`src/rtl/bb_prng_host.sv`:
```
// Host-side sequencer for the BB_SYSTEM PRNG: nibble-wise seed loads, sample fetches into a FWFT FIFO.
// Optional feature macro: BB_PRNG_HOST_AUTORAND_EN (seed load chains straight into a sample fetch).
module bb_prng_host #(
  parameter int SEED_NIBBLES = 4,
  parameter int RAND_LATENCY = 1,
  parameter int GAP_CYCLES   = 1,
  parameter int FIFO_DEPTH   = 4
) (
  input  logic                      BB_SYSTEM_CLOCK_50,
  input  logic                      BB_SYSTEM_RESET_InHigh,
  input  logic [4*SEED_NIBBLES-1:0] host_seed_InBUS,
  input  logic                      host_seedstart_In,
  input  logic [7:0]                host_randcount_InBUS,
  input  logic                      host_randstart_In,
  output logic                      host_busy_Out,
  output logic                      prng_loadseed_OutLow,
  output logic                      prng_loadrand_OutLow,
  output logic [3:0]                prng_data_OutBUS,
  input  logic [7:0]                prng_data_InBUS,
  output logic [7:0]                fifo_data_OutBUS,
  output logic                      fifo_valid_Out,
  input  logic                      fifo_ready_In
);

  localparam int SW = 4 * SEED_NIBBLES;
  localparam int AW = $clog2(FIFO_DEPTH);
  localparam int PW = AW + 1;
  localparam logic [7:0]    GAP_LAST  = 8'(GAP_CYCLES - 1);
  localparam logic [7:0]    LAT_LAST  = 8'(RAND_LATENCY - 1);
  localparam logic [7:0]    NIB_TOTAL = 8'(SEED_NIBBLES);
  localparam logic [PW-1:0] FULL_CNT  = PW'(FIFO_DEPTH);
  localparam logic [PW-1:0] ZERO_CNT  = {PW{1'b0}};

  typedef enum logic [2:0] {
    IDLE        = 3'd0,
    SEED_STROBE = 3'd1,
    SEED_GAP    = 3'd2,
    RAND_REQ    = 3'd3,
    RAND_WAIT   = 3'd4,
    RAND_GAP    = 3'd5
  } stateT;

  stateT         stateR, stateNextS;
  logic [7:0]    cntR;
  logic [SW-1:0] seedR, seedNextS;
  logic [7:0]    nibLeftR, nibLeftNextS;
  logic [7:0]    randLeftR, randLeftNextS;
  logic          pushS, popS;
  logic          loadseedR, loadrandR, busyR;
  logic [3:0]    seedDataR;

  logic [7:0]    memR [FIFO_DEPTH];
  logic [PW-1:0] wrPtrR, rdPtrR;
  logic [PW-1:0] countS, afterPopS, countNextS;
  logic [AW-1:0] rdIdxNextS;
  logic          fifoFullNextS;
  logic          fifoValidR;
  logic [7:0]    fifoDataR, headNextS;

  // Next-state and per-phase bookkeeping for the seed/sample sequencer
  always_comb begin
    stateNextS    = stateR;
    seedNextS     = seedR;
    nibLeftNextS  = nibLeftR;
    randLeftNextS = randLeftR;
    pushS         = 1'b0;
    case (stateR)
      IDLE: begin
        if (host_seedstart_In) begin
          stateNextS   = SEED_STROBE;
          seedNextS    = host_seed_InBUS;
          nibLeftNextS = NIB_TOTAL;
`ifdef BB_PRNG_HOST_AUTORAND_EN
          randLeftNextS = host_randcount_InBUS;
`else
          randLeftNextS = randLeftR;
`endif
        end else if (host_randstart_In) begin
          randLeftNextS = host_randcount_InBUS;
          // A zero count never leaves IDLE, so no strobe and no busy cycle
          if (host_randcount_InBUS != 8'd0) begin
            stateNextS = RAND_REQ;
          end else begin
            stateNextS = IDLE;
          end
        end else begin
          stateNextS = IDLE;
        end
      end
      SEED_STROBE: stateNextS = SEED_GAP;
      SEED_GAP: begin
        if (cntR == GAP_LAST) begin
          if (nibLeftR == 8'd1) begin
            nibLeftNextS = 8'd0;
`ifdef BB_PRNG_HOST_AUTORAND_EN
            if (randLeftR != 8'd0) begin
              stateNextS = RAND_REQ;
            end else begin
              stateNextS = IDLE;
            end
`else
            stateNextS = IDLE;
`endif
          end else begin
            stateNextS   = SEED_STROBE;
            seedNextS    = seedR >> 3'd4;
            nibLeftNextS = nibLeftR - 8'd1;
          end
        end else begin
          stateNextS = SEED_GAP;
        end
      end
      RAND_REQ: begin
        // The registered strobe is only driven low when the FIFO has room
        if (!loadrandR) begin
          stateNextS = RAND_WAIT;
        end else begin
          stateNextS = RAND_REQ;
        end
      end
      RAND_WAIT: begin
        if (cntR == LAT_LAST) begin
          pushS      = 1'b1;
          stateNextS = RAND_GAP;
        end else begin
          stateNextS = RAND_WAIT;
        end
      end
      RAND_GAP: begin
        if (cntR == GAP_LAST) begin
          randLeftNextS = randLeftR - 8'd1;
          if (randLeftR != 8'd1) begin
            stateNextS = RAND_REQ;
          end else begin
            stateNextS = IDLE;
          end
        end else begin
          stateNextS = RAND_GAP;
        end
      end
      default: stateNextS = IDLE;
    endcase
  end

  // FIFO occupancy and next head word after this cycle's push/pop
  always_comb begin
    countS        = wrPtrR - rdPtrR;
    popS          = (countS != ZERO_CNT) && fifo_ready_In;
    afterPopS     = countS - PW'(popS);
    countNextS    = afterPopS + PW'(pushS);
    fifoFullNextS = (countNextS == FULL_CNT);
    rdIdxNextS    = rdPtrR[AW-1:0] + AW'(popS);
    if (countNextS == ZERO_CNT) begin
      headNextS = fifoDataR;
    end else if (afterPopS == ZERO_CNT) begin
      headNextS = prng_data_InBUS;
    end else begin
      headNextS = memR[rdIdxNextS];
    end
  end

  // Sequencer state, counters and registered generator-side outputs
  always_ff @(posedge BB_SYSTEM_CLOCK_50) begin
    if (BB_SYSTEM_RESET_InHigh) begin
      stateR    <= IDLE;
      cntR      <= 8'd0;
      seedR     <= {SW{1'b0}};
      nibLeftR  <= 8'd0;
      randLeftR <= 8'd0;
      loadseedR <= 1'b1;
      loadrandR <= 1'b1;
      busyR     <= 1'b0;
      seedDataR <= 4'd0;
    end else begin
      stateR    <= stateNextS;
      cntR      <= (stateNextS != stateR) ? 8'd0 : cntR + 8'd1;
      seedR     <= seedNextS;
      nibLeftR  <= nibLeftNextS;
      randLeftR <= randLeftNextS;
      loadseedR <= (stateNextS != SEED_STROBE);
      loadrandR <= !((stateNextS == RAND_REQ) && !fifoFullNextS);
      busyR     <= (stateNextS != IDLE);
      if (stateNextS == SEED_STROBE) begin
        seedDataR <= seedNextS[3:0];
      end
    end
  end

  // FIFO pointers and registered head/valid
  always_ff @(posedge BB_SYSTEM_CLOCK_50) begin
    if (BB_SYSTEM_RESET_InHigh) begin
      wrPtrR     <= ZERO_CNT;
      rdPtrR     <= ZERO_CNT;
      fifoValidR <= 1'b0;
      fifoDataR  <= 8'd0;
    end else begin
      wrPtrR     <= wrPtrR + PW'(pushS);
      rdPtrR     <= rdPtrR + PW'(popS);
      fifoValidR <= (countNextS != ZERO_CNT);
      fifoDataR  <= headNextS;
    end
  end

  // FIFO storage
  always_ff @(posedge BB_SYSTEM_CLOCK_50) begin
    if (pushS && !BB_SYSTEM_RESET_InHigh) begin
      memR[wrPtrR[AW-1:0]] <= prng_data_InBUS;
    end
  end

  assign host_busy_Out        = busyR;
  assign prng_loadseed_OutLow = loadseedR;
  assign prng_loadrand_OutLow = loadrandR;
  assign prng_data_OutBUS     = seedDataR;
  assign fifo_data_OutBUS     = fifoDataR;
  assign fifo_valid_Out       = fifoValidR;

endmodule

```
`config.mk`:
```
export PLATFORM = ihp-sg13g2
export DESIGN_NAME = bb_prng_host
export DESIGN_NICKNAME = d
export VERILOG_FILES = /design/src/rtl/bb_prng_host.sv
export SDC_FILE = /design/constraint.sdc
export NUM_CORES = 1
export LEC_CHECK = 0
export BUFFER_PORTS_ARGS = -buffer_cell sg13g2_buf_4
export CORE_AREA = 18 18 147 150
export CTS_CLUSTER_DIAMETER = 40
export CTS_CLUSTER_SIZE = 4
export DETAILED_ROUTE_END_ITERATION = 16
export DIE_AREA = 0 0 165 168
export PLACE_DENSITY = 0.82
export SLEW_MARGIN = 20
export SYNTH_ARGS = -nofsm -noshare
export SYNTH_HDL_FRONTEND = slang
export SYNTH_SLANG_ARGS = --single-unit
```
`constraint.sdc`:
```
create_clock -name BB_SYSTEM_CLOCK_50 -period 1.95 [get_ports BB_SYSTEM_CLOCK_50]
set_input_delay 0.195 -clock BB_SYSTEM_CLOCK_50 [delete_from_list [all_inputs] [get_ports BB_SYSTEM_CLOCK_50]]
set_output_delay 0.195 -clock BB_SYSTEM_CLOCK_50 [all_outputs]
set_load 0.03 [all_outputs]
```
`ihp-sg13g2_excerpts/config.mk`:
```
# Some lines of ihp-sg13g2/config.mk
# The design's config.mk overrides what is set with ?=.
export DONT_USE_CELLS += \
sg13g2_lgcp_1 \
sg13g2_sighold \
sg13g2_slgcp_1 \
sg13g2_dfrbp_2
export IO_PLACER_V ?= Metal2
export IO_PLACER_H ?= Metal3
export MIN_ROUTING_LAYER    ?= Metal2
export MAX_ROUTING_LAYER    ?= Metal5
```
`ihp-sg13g2_excerpts/tech.lef`:
```
# Some lines of ihp-sg13g2/lef/sg13g2_tech.lef
LAYER Metal1
  TYPE ROUTING ;
  DIRECTION HORIZONTAL ;
  PITCH 0.42 ;
  WIDTH 0.16 ;
END Metal1
LAYER Metal2
  TYPE ROUTING ;
  DIRECTION VERTICAL ;
  PITCH 0.48 ;
  WIDTH 0.20 ;
END Metal2
LAYER Metal3
  TYPE ROUTING ;
  DIRECTION HORIZONTAL ;
  PITCH 0.42 ;
  WIDTH 0.20 ;
END Metal3
LAYER Metal4
  TYPE ROUTING ;
  DIRECTION VERTICAL ;
  PITCH 0.48 ;
  WIDTH 0.20 ;
END Metal4
LAYER Metal5
  TYPE ROUTING ;
  DIRECTION HORIZONTAL ;
  PITCH 0.42 ;
  WIDTH 0.20 ;
END Metal5
# Some lines of ihp-sg13g2/lef/sg13g2_stdcell.lef
SITE CoreSite
  CLASS CORE ;
  SIZE 0.48 BY 3.78 ;
END CoreSite
```
`ihp-sg13g2_excerpts/setRC.tcl`:
```
# Some lines of ihp-sg13g2/setRC.tcl
# kohm/um and pF/um, for estimates until the routed wires are extracted.
set_layer_rc -layer Metal2 -resistance 2.53519E-03 -capacitance 1.69121E-04
set_layer_rc -layer Metal3 -resistance 1.54329E-03 -capacitance 1.82832E-04
set_layer_rc -layer Metal4 -resistance 6.31424E-04 -capacitance 1.66454E-04
set_layer_rc -layer Metal5 -resistance 6.84051E-04 -capacitance 8.57431E-05
set_wire_rc -signal -resistance 2.07259E-03 -capacitance 1.73072E-04
set_wire_rc -clock -resistance 2.48603E-03 -capacitance 1.44812E-04
```
`ihp-sg13g2_excerpts/cells.lib`:
```
/* Parts of the Liberty data used for synthesis and timing (excerpt, values as in the source). It
   holds, for a selection of cell families, the type with the most total area after synthesis. Some
   cells of the worst setup path after synthesis are included. Delay tables are given for some arcs
   of that path, cut to the rows and columns near its slews and loads. Other cells, attributes and
   tables are omitted. */
/* ihp-sg13g2/lib/sg13g2_stdcell_typ_1p20V_25C.lib */
library (sg13g2_stdcell_typ_1p20V_25C) {
  delay_model : table_lookup;
  capacitive_load_unit (1,pf);
  leakage_power_unit : "1pW";
  time_unit : "1ns";
  voltage_unit : "1V";
  nom_temperature : 25;
  nom_voltage : 1.2;
  operating_conditions (sg13g2_stdcell_typ_1p20V_25C) {
    process : 1;
    temperature : 25;
    voltage : 1.2;
  }
  lu_table_template (TIMING_DELAY_7x7ds1) {
    variable_1 : input_net_transition;
    variable_2 : total_output_net_capacitance;
  }
  cell (sg13g2_a21oi_1) {
    area : 9.072;
    cell_leakage_power : 114.477;
    pin (Y) {
      direction : "output";
      function : "!((A1*A2)+B1)";
      timing () {
        related_pin : "A2";
        timing_sense : negative_unate;
        timing_type : combinational;
        cell_rise (TIMING_DELAY_7x7ds1) {
          index_1 ("0.0186, 0.0966");
          index_2 ("0.001, 0.0234");
          values ( \
            "0.0549455, 0.186451", \
            "0.0831245, 0.219637" \
          );
        }
      }
    }
    pin (A1) {
      direction : "input";
      capacitance : 0.00301392;
    }
    pin (A2) {
      direction : "input";
      capacitance : 0.00304949;
    }
    pin (B1) {
      direction : "input";
      capacitance : 0.00287829;
    }
  }
  cell (sg13g2_and2_1) {
    area : 9.072;
    pin (X) {
      direction : "output";
      function : "(A*B)";
      timing () {
        related_pin : "A";
        timing_sense : positive_unate;
        timing_type : combinational;
        cell_rise (TIMING_DELAY_7x7ds1) {
          index_1 ("0.0186, 0.0966, 0.174");
          index_2 ("0.001, 0.0234");
          values ( \
            "0.0662975, 0.135082", \
            "0.0984872, 0.168245", \
            "0.119611, 0.190195" \
          );
        }
      }
    }
    pin (A) {
      direction : "input";
      capacitance : 0.00254256;
    }
    pin (B) {
      direction : "input";
      capacitance : 0.00253612;
    }
  }
  cell (sg13g2_buf_16) {
    area : 45.36;
    pin (X) {
      direction : "output";
      function : "A";
      timing () {
        related_pin : "A";
        timing_sense : positive_unate;
        timing_type : combinational;
        cell_rise (TIMING_DELAY_7x7ds1) {
          index_1 ("0.0186, 0.0966, 0.174");
          index_2 ("0.001, 0.3744, 0.624");
          values ( \
            "0.0559696, 0.129942, 0.174003", \
            "0.09361, 0.168776, 0.212744", \
            "0.118026, 0.195208, 0.238981" \
          );
        }
      }
    }
    pin (A) {
      direction : "input";
      capacitance : 0.0170499;
    }
  }
  cell (sg13g2_dfrbpq_1) {
    area : 48.9888;
    cell_leakage_power : 510.516;
    pin (Q) {
      direction : "output";
      function : "IQ";
      timing () {
        related_pin : "CLK";
        timing_sense : non_unate;
        timing_type : rising_edge;
        cell_rise (TIMING_DELAY_7x7ds1) {
          index_1 ("0.0186, 0.0966");
          index_2 ("0.001, 0.0234");
          values ( \
            "0.156312, 0.221556", \
            "0.193883, 0.259702" \
          );
        }
      }
    }
    pin (CLK) {
      direction : "input";
      capacitance : 0.00276968;
    }
    pin (D) {
      direction : "input";
      capacitance : 0.00141962;
    }
    pin (RESET_B) {
      direction : "input";
      capacitance : 0.00508666;
    }
    ff (IQ,IQN) {
      clear : "RESET_B'";
      clocked_on : "CLK";
      next_state : "D";
    }
  }
  cell (sg13g2_mux2_1) {
    area : 18.144;
    cell_leakage_power : 246.339;
    pin (X) {
      direction : "output";
      function : "(!S*A0)+(S*A1)";
    }
    pin (A0) {
      direction : "input";
      capacitance : 0.00278055;
    }
    pin (A1) {
      direction : "input";
      capacitance : 0.00288461;
    }
    pin (S) {
      direction : "input";
      capacitance : 0.00505031;
    }
  }
  cell (sg13g2_mux4_1) {
    area : 38.1024;
    pin (X) {
      direction : "output";
      function : "(A0*(!S0*!S1))+(A1*(S0*!S1))+(A2*(!S0*S1))+(A3*(S0*S1))";
      timing () {
        related_pin : "A3";
        timing_sense : positive_unate;
        timing_type : combinational;
        cell_rise (TIMING_DELAY_7x7ds1) {
          index_1 ("0.0186, 0.0966");
          index_2 ("0.001, 0.0234");
          values ( \
            "0.138426, 0.21883", \
            "0.174003, 0.254582" \
          );
        }
      }
    }
    pin (A0) {
      direction : "input";
      capacitance : 0.0027824;
    }
    pin (A1) {
      direction : "input";
      capacitance : 0.00275974;
    }
    pin (A2) {
      direction : "input";
      capacitance : 0.00278105;
    }
    pin (A3) {
      direction : "input";
      capacitance : 0.00284281;
    }
    pin (S0) {
      direction : "input";
      capacitance : 0.00824878;
    }
    pin (S1) {
      direction : "input";
      capacitance : 0.00501805;
    }
  }
  cell (sg13g2_nand2_1) {
    area : 7.2576;
    cell_leakage_power : 81.2456;
    pin (Y) {
      direction : "output";
      function : "!(A*B)";
    }
    pin (A) {
      direction : "input";
      capacitance : 0.00288593;
    }
    pin (B) {
      direction : "input";
      capacitance : 0.00297812;
    }
  }
  cell (sg13g2_nand3_1) {
    area : 9.072;
    pin (Y) {
      direction : "output";
      function : "!(A*B*C)";
      timing () {
        related_pin : "B";
        timing_sense : negative_unate;
        timing_type : combinational;
        cell_rise (TIMING_DELAY_7x7ds1) {
          index_1 ("0.0186, 0.0966");
          index_2 ("0.001, 0.0234");
          values ( \
            "0.0295372, 0.0930953", \
            "0.057047, 0.136423" \
          );
        }
      }
    }
    pin (A) {
      direction : "input";
      capacitance : 0.00287977;
    }
    pin (B) {
      direction : "input";
      capacitance : 0.00300949;
    }
    pin (C) {
      direction : "input";
      capacitance : 0.00297917;
    }
  }
  cell (sg13g2_xnor2_1) {
    area : 14.5152;
    pin (Y) {
      direction : "output";
      function : "!(A^B)";
      timing () {
        related_pin : "A";
        timing_sense : non_unate;
        timing_type : combinational;
        cell_rise (TIMING_DELAY_7x7ds1) {
          index_1 ("0.0186, 0.0966");
          index_2 ("0.0234, 0.039");
          values ( \
            "0.186415, 0.276347", \
            "0.218583, 0.308879" \
          );
        }
      }
    }
    pin (A) {
      direction : "input";
      capacitance : 0.00562179;
    }
    pin (B) {
      direction : "input";
      capacitance : 0.00508831;
    }
  }
}
```
* Cells and area after synthesis, for the excerpt's cell types
Cells by type:
- dfrbpq_1 | number 93, area of all instances 4556.0 um^2
- mux2_1 | number 37, area of all instances 671.3 um^2
- a21oi_1 | number 49, area of all instances 444.5 um^2
- nand2_1 | number 53, area of all instances 384.7 um^2
- xnor2_1 | number 17, area of all instances 246.8 um^2
- nand3_1 | number 20, area of all instances 181.4 um^2
- and2_1 | number 19, area of all instances 172.4 um^2
- mux4_1 | number 2, area of all instances 76.2 um^2
- buf_16 | number 1, area of all instances 45.4 um^2
- other types (27) | number 305, area of all instances 2990.4 um^2
- total | number 596, area of all instances 9769.0 um^2

* Cell delays on the worst setup path before layout
OpenSTA, ideal clock, no wires.
Start of the path: path type reg-to-reg, launch clock arrival 0.0000 ns
Arc by arc:
- dfrbpq_1 | pins CLK -> Q, transitions rise -> rise, slew at the input 0.0000 ns, fanout 1, output load 0.0173 pF, arc delay 0.1948 ns, arrival at the output 0.1948 ns
- buf_16 | pins A -> X, transitions rise -> rise, slew at the input 0.0798 ns, fanout 10, output load 0.0311 pF, arc delay 0.0916 ns, arrival at the output 0.2864 ns
- xnor2_1 | pins A -> Y, transitions rise -> rise, slew at the input 0.0245 ns, fanout 5, output load 0.0287 pF, arc delay 0.2193 ns, arrival at the output 0.5057 ns
- nand3_1 | pins B -> Y, transitions rise -> fall, slew at the input 0.2624 ns, fanout 1, output load 0.0036 pF, arc delay 0.1296 ns, arrival at the output 0.6352 ns
- buf_4 | pins A -> X, transitions fall -> fall, slew at the input 0.0852 ns, fanout 4, output load 0.0199 pF, arc delay 0.1077 ns, arrival at the output 0.7430 ns
- nand3_1 | pins B -> Y, transitions fall -> rise, slew at the input 0.0322 ns, fanout 2, output load 0.0055 pF, arc delay 0.0476 ns, arrival at the output 0.7905 ns
- and2_1 | pins A -> X, transitions rise -> rise, slew at the input 0.0430 ns, fanout 1, output load 0.0029 pF, arc delay 0.0822 ns, arrival at the output 0.8727 ns
- mux4_1 | pins A3 -> X, transitions rise -> rise, slew at the input 0.0268 ns, fanout 1, output load 0.0087 pF, arc delay 0.1698 ns, arrival at the output 1.0425 ns
- buf_8 | pins A -> X, transitions rise -> rise, slew at the input 0.0614 ns, fanout 8, output load 0.0232 pF, arc delay 0.0854 ns, arrival at the output 1.1279 ns
- nand4_1 | pins A -> Y, transitions rise -> fall, slew at the input 0.0270 ns, fanout 1, output load 0.0030 pF, arc delay 0.0760 ns, arrival at the output 1.2040 ns
- a21oi_1 | pins A2 -> Y, transitions fall -> rise, slew at the input 0.0771 ns, fanout 1, output load 0.0014 pF, arc delay 0.0786 ns, arrival at the output 1.2825 ns
At the end point: arrival 1.2825 ns, data required time 1.8238 ns, path slack 0.5413 ns

==> results.md <==
- The total via count in the routed design is between 4000 and 5000.
- After detailed routing, the number of vias per cell comes to between 6 and 7.
- The post-cts repair resize count is 0.
- The final period utilization is 88.5%.
- The post-place setup slack is approximately 0.15 ns.
- The clock transition at the register clock pins on the worst setup and hold paths after CTS is about 0.040 ns.
- The number of nets with antenna violations after routing is 0.
- The beginning of the worst register-to-register path is cntR[0].
- The kind of path behind the tightest hold check is in -> reg.
- The overall overflow remaining after global route is 0.
- Of all nets on the critical path, the largest fanout is 8.
- The worst path in the final design needs a cycle of 1.73 ns, including I/O delays and setup.
- The clock latency on the worst-skew pair is 0.34 ns.
- The number of buffers inserted by hold repair at cts is 0.
- The count of max-cap constraint violations is 0.
- Measured along the x axis, the die boundary spans between 150 and 200 um.
- The element type at the critical path start is a register.
- The setup slack of the most critical reg-to-reg path is 0.22 ns.
- The via count of the first global-routing pass came to 4748.
- Global routing consumed, on the Metal2 layer, a little under a quarter of the routing resources.
- The number of placed instances with taps included is roughly 740.
- The total wire length after detailed routing is between 15 and 20 mm.
- The critical path required time is 2.17 ns.
- Power spread over the standard cell area amounts to a little under 400 nW/um^2.
- For this run, global-route usage on Metal3 was measured as between 10% and 20%.
- The site row count is 34.
- The setup skew after layout is between 0.008 and 0.009 ns.
- In this run the cell area of the synthesized design comes to just under 10000 sq um.
- The startpoint of the most critical setup path is cntR[0].
- Setup slack on the critical path of the routed design comes to roughly 0.22 ns.
- In the global route stage, overall resource usage came out at 8.91%.
- For this block, the initial DRC count from the detailed router was approximately 300.
- The worst-case IR drop observed on VDD is about 9.4 mV.
- Setup repair after global routing left no endpoint under its margin.
- The number of well taps is 0.
- The final instance count without filler cells is ~760.
- The worst hold path stage count is 3.
- The overall die height is 168 um.
- The top cell type by area accounts for a little under half of the synthesized area.
- Data on the critical path arrives at its endpoint at between 1.5 and 2 ns.
- The H-tree level count is 4.
- The die footprint is ~28000 sq um.
- The repair_antennas step left the layout with diodes totalling 0.
- The count of clock tree sinks is 93.
- The number of detailed-route iterations in the first pass is 5.
- The wire-length estimate of the detail-placed layout is between 10 and 15 mm.
- The initial antenna violation count came to 0.
- The number of top-level pins is 53.
- Counting along the longest clock path gives a buffer depth of 2.
- The cell count after synthesis came out at around 600.
- The worst hold path begins at host_seed_InBUS[12].
- The number of cells on the worst reg-to-reg path is 7.
- Dividing the detail-routed wire length by the instance count gives 23.1 um.
- The count of warnings emitted by yosys is 1.
- The sum of negative setup slack is 0 ns.
- The portion of the post-synthesis area used by sequential elements is 46.6%.
- The headroom to the max-slew limit is just over 80%.
- The final reports fail on fanout limit.
- The end of the worst hold path is seedR[12].
- Cells fill 69.0% of the core in the end.
- Ranked by instance count, the synthesized netlist is headed by dfrbpq_1 (93), nand2_1 (53), a21oi_1 (49), nor2_1 (49), o21ai_1 (41).
- The count of pins over their slew limit came to 0.
- The tree is rooted in a buf_4.
- Once layout is done, the placed cells without fillers occupy around 11000 sq um.
- The number of hold-slack violations in the final timing report came to 0.
- Timing would allow up to a little under 600 MHz.
- The number of clock buffers inserted by TritonCTS is 17.
- The worst register-to-register path ends at memR[2][5].
- At the pin with the least slew margin, the transition time is roughly 0.44 ns.
- The dominant synthesized flop cell is dfrbpq_1.
- The floorplan core area is 16500 sq um.
- The share of layout cells above drive strength 1 is 10.4%.
- The final setup violation count is 0.
- The CTS tree is done.
- The largest net degree at the start of global routing is 17.
- Summed over all instances, the cell type with the most area after synthesis is dfrbpq_1.
- In the routed design, unresolved DRC markers number 0.
- The wire length of the first global-routing pass is about 29 mm.
- For this configuration, the core starts out at a cell density of around three fifths.
- STA classifies the critical path endpoint as a register.
- The synthesis-stage register bit count is 93.
- The count of distinct cell types in the synthesized netlist is 36.
- The peak-usage layer in the global routing report is Metal2.
- After detailed placement, the total cell area comes to ~11000 sq um.
- The fraction of Metal4 tracks used by global routing is less than 1%.
- The category of the critical setup timing path is reg -> reg.
- In this run the tool buffered the top-level ports with 52 buffer cells.
- The congestion estimate from routability-driven global placement came to 0.511.
- The flow ran to the end, but the final reports show violations.
- The most common cell in the synthesized netlist is dfrbpq_1.
- The area growth from synthesis to layout is 16.7%.
- The max-fanout violation count was 1.
- Yosys attributes the largest share of cell area to dfrbpq_1 (47%), mux2_1 (6.9%), a21oi_1 (4.6%), a22oi_1 (4.4%), nand2_1 (3.9%).
- The mean instance size in the synthesized netlist is 16.4 sq um.
- Summed over all cells, the static leakage comes to slightly below 400 nW.
- The net count of the finished layout is 795.
-- metrics by stage --
step	power, mW	hold WS (ns)
after global routing	4.60	0.00564
final	4.42	0.0317
after detailed placement	3.34	0.292
after global placement	3.31	0.287
after CTS	4.44	0.0139
after floorplan	3.18	0.277
-- what timing repair did --
action,CTS,global route
setup endpoints to repair,0,8
setup buffers,0,4
hold endpoints to repair,0,0
-- cell usage in the layout (no fill, tap or decap) --
| master | instances |
|---|---|
| xor2_1 | 11 |
| buf_4 | 54 |
| or2_1 | 8 |
| nand4_1 | 12 |
| a221oi_1 | 4 |
| and3_1 | 2 |
| buf_1 | 46 |
| nor4_1 | 7 |
| and4_1 | 1 |
| dfrbpq_1 | 93 |
| o21ai_1 | 41 |
| or3_1 | 2 |
| nand2_2 | 1 |
| nor3_2 | 2 |
| nor2_1 | 49 |
| a21oi_1 | 49 |
| nor3_1 | 18 |
| buf_2 | 2 |
| inv_1 | 15 |
| nand2b_1 | 13 |
| nor2_2 | 1 |
| xnor2_1 | 17 |
| nor4_2 | 3 |
| a22oi_1 | 40 |
| nand2_1 | 53 |
| a21o_1 | 1 |
| and2_1 | 19 |
| nor2b_1 | 22 |
| buf_8 | 16 |
| nand3_1 | 20 |
| mux4_1 | 2 |
| or4_1 | 1 |
| tiehi | 93 |
| mux2_1 | 37 |
| nand3b_1 | 4 |
-- worst max path at each step --
stage                                to  cells after the start
floorplan           fifo_data_OutBUS[6]                     10
global placement             memR[2][5]                      7
detailed placement  fifo_data_OutBUS[4]                      9
CTS                 fifo_data_OutBUS[4]                      9
global route                 memR[2][0]                      7
finish                       memR[2][5]                      7
-- report_power, final --
group	switching, mW	internal, mW	total (mW)
logic	0.287	0.223	0.510
registers	0.0630	2.74	2.81
clock network	0.482	0.624	1.11
total	0.832	3.59	4.42
-- cell type report --
cell class	count	area [sq um]
fillers	783	5130
multi-input cells	440	4580
flip-flops and latches	93	4560
repair buffers	101	1120
tie cells	93	675
clock buffers	17	392
inverters	12	65.3
clock inverters	3	16.3
-- worst max-delay path, cell delays in order, from the launching register on --
cell and delay [ns]:
dfrbpq_1 0.22, nor4_2 0.26, and2_1 0.22, and3_1 0.18
nand2_1 0.14, nor3_1 0.11, buf_1 0.26, mux2_1 0.22
-- state kept, by name, indices dropped and copies added (netlist names) --
signal,flops
memR,32
seedR,12
cntR,8
fifo_data_OutBUS,8
nibLeftR,8
randLeftR,8
prng_data_OutBUS,4
rdPtrR,3
stateR,3
wrPtrR,3
fifo_valid_Out,1
host_busy_Out,1
prng_loadrand_OutLow,1
prng_loadseed_OutLow,1
-- metal layers --
metal	part of all wire (%)	routed length, um
Metal5	0.12	21
Metal4	4.2	735
Metal3	42	7360
Metal2	54	9450
-- cells by family (layout without fill, tap and decap cells) --
family / after synthesis / in the layout / synth area share, %
simple gates: 238 / 238 / 21.5
mux: 39 / 39 / 7.65
other cells: 1 / 93 / 0.0743
flops: 93 / 93 / 46.6
buf+inv: 62 / 133 / 6.41
compound gates: 135 / 135 / 13.5
xor+xnor: 28 / 28 / 4.16
Note: power is estimated with default switching activity, not from simulation.
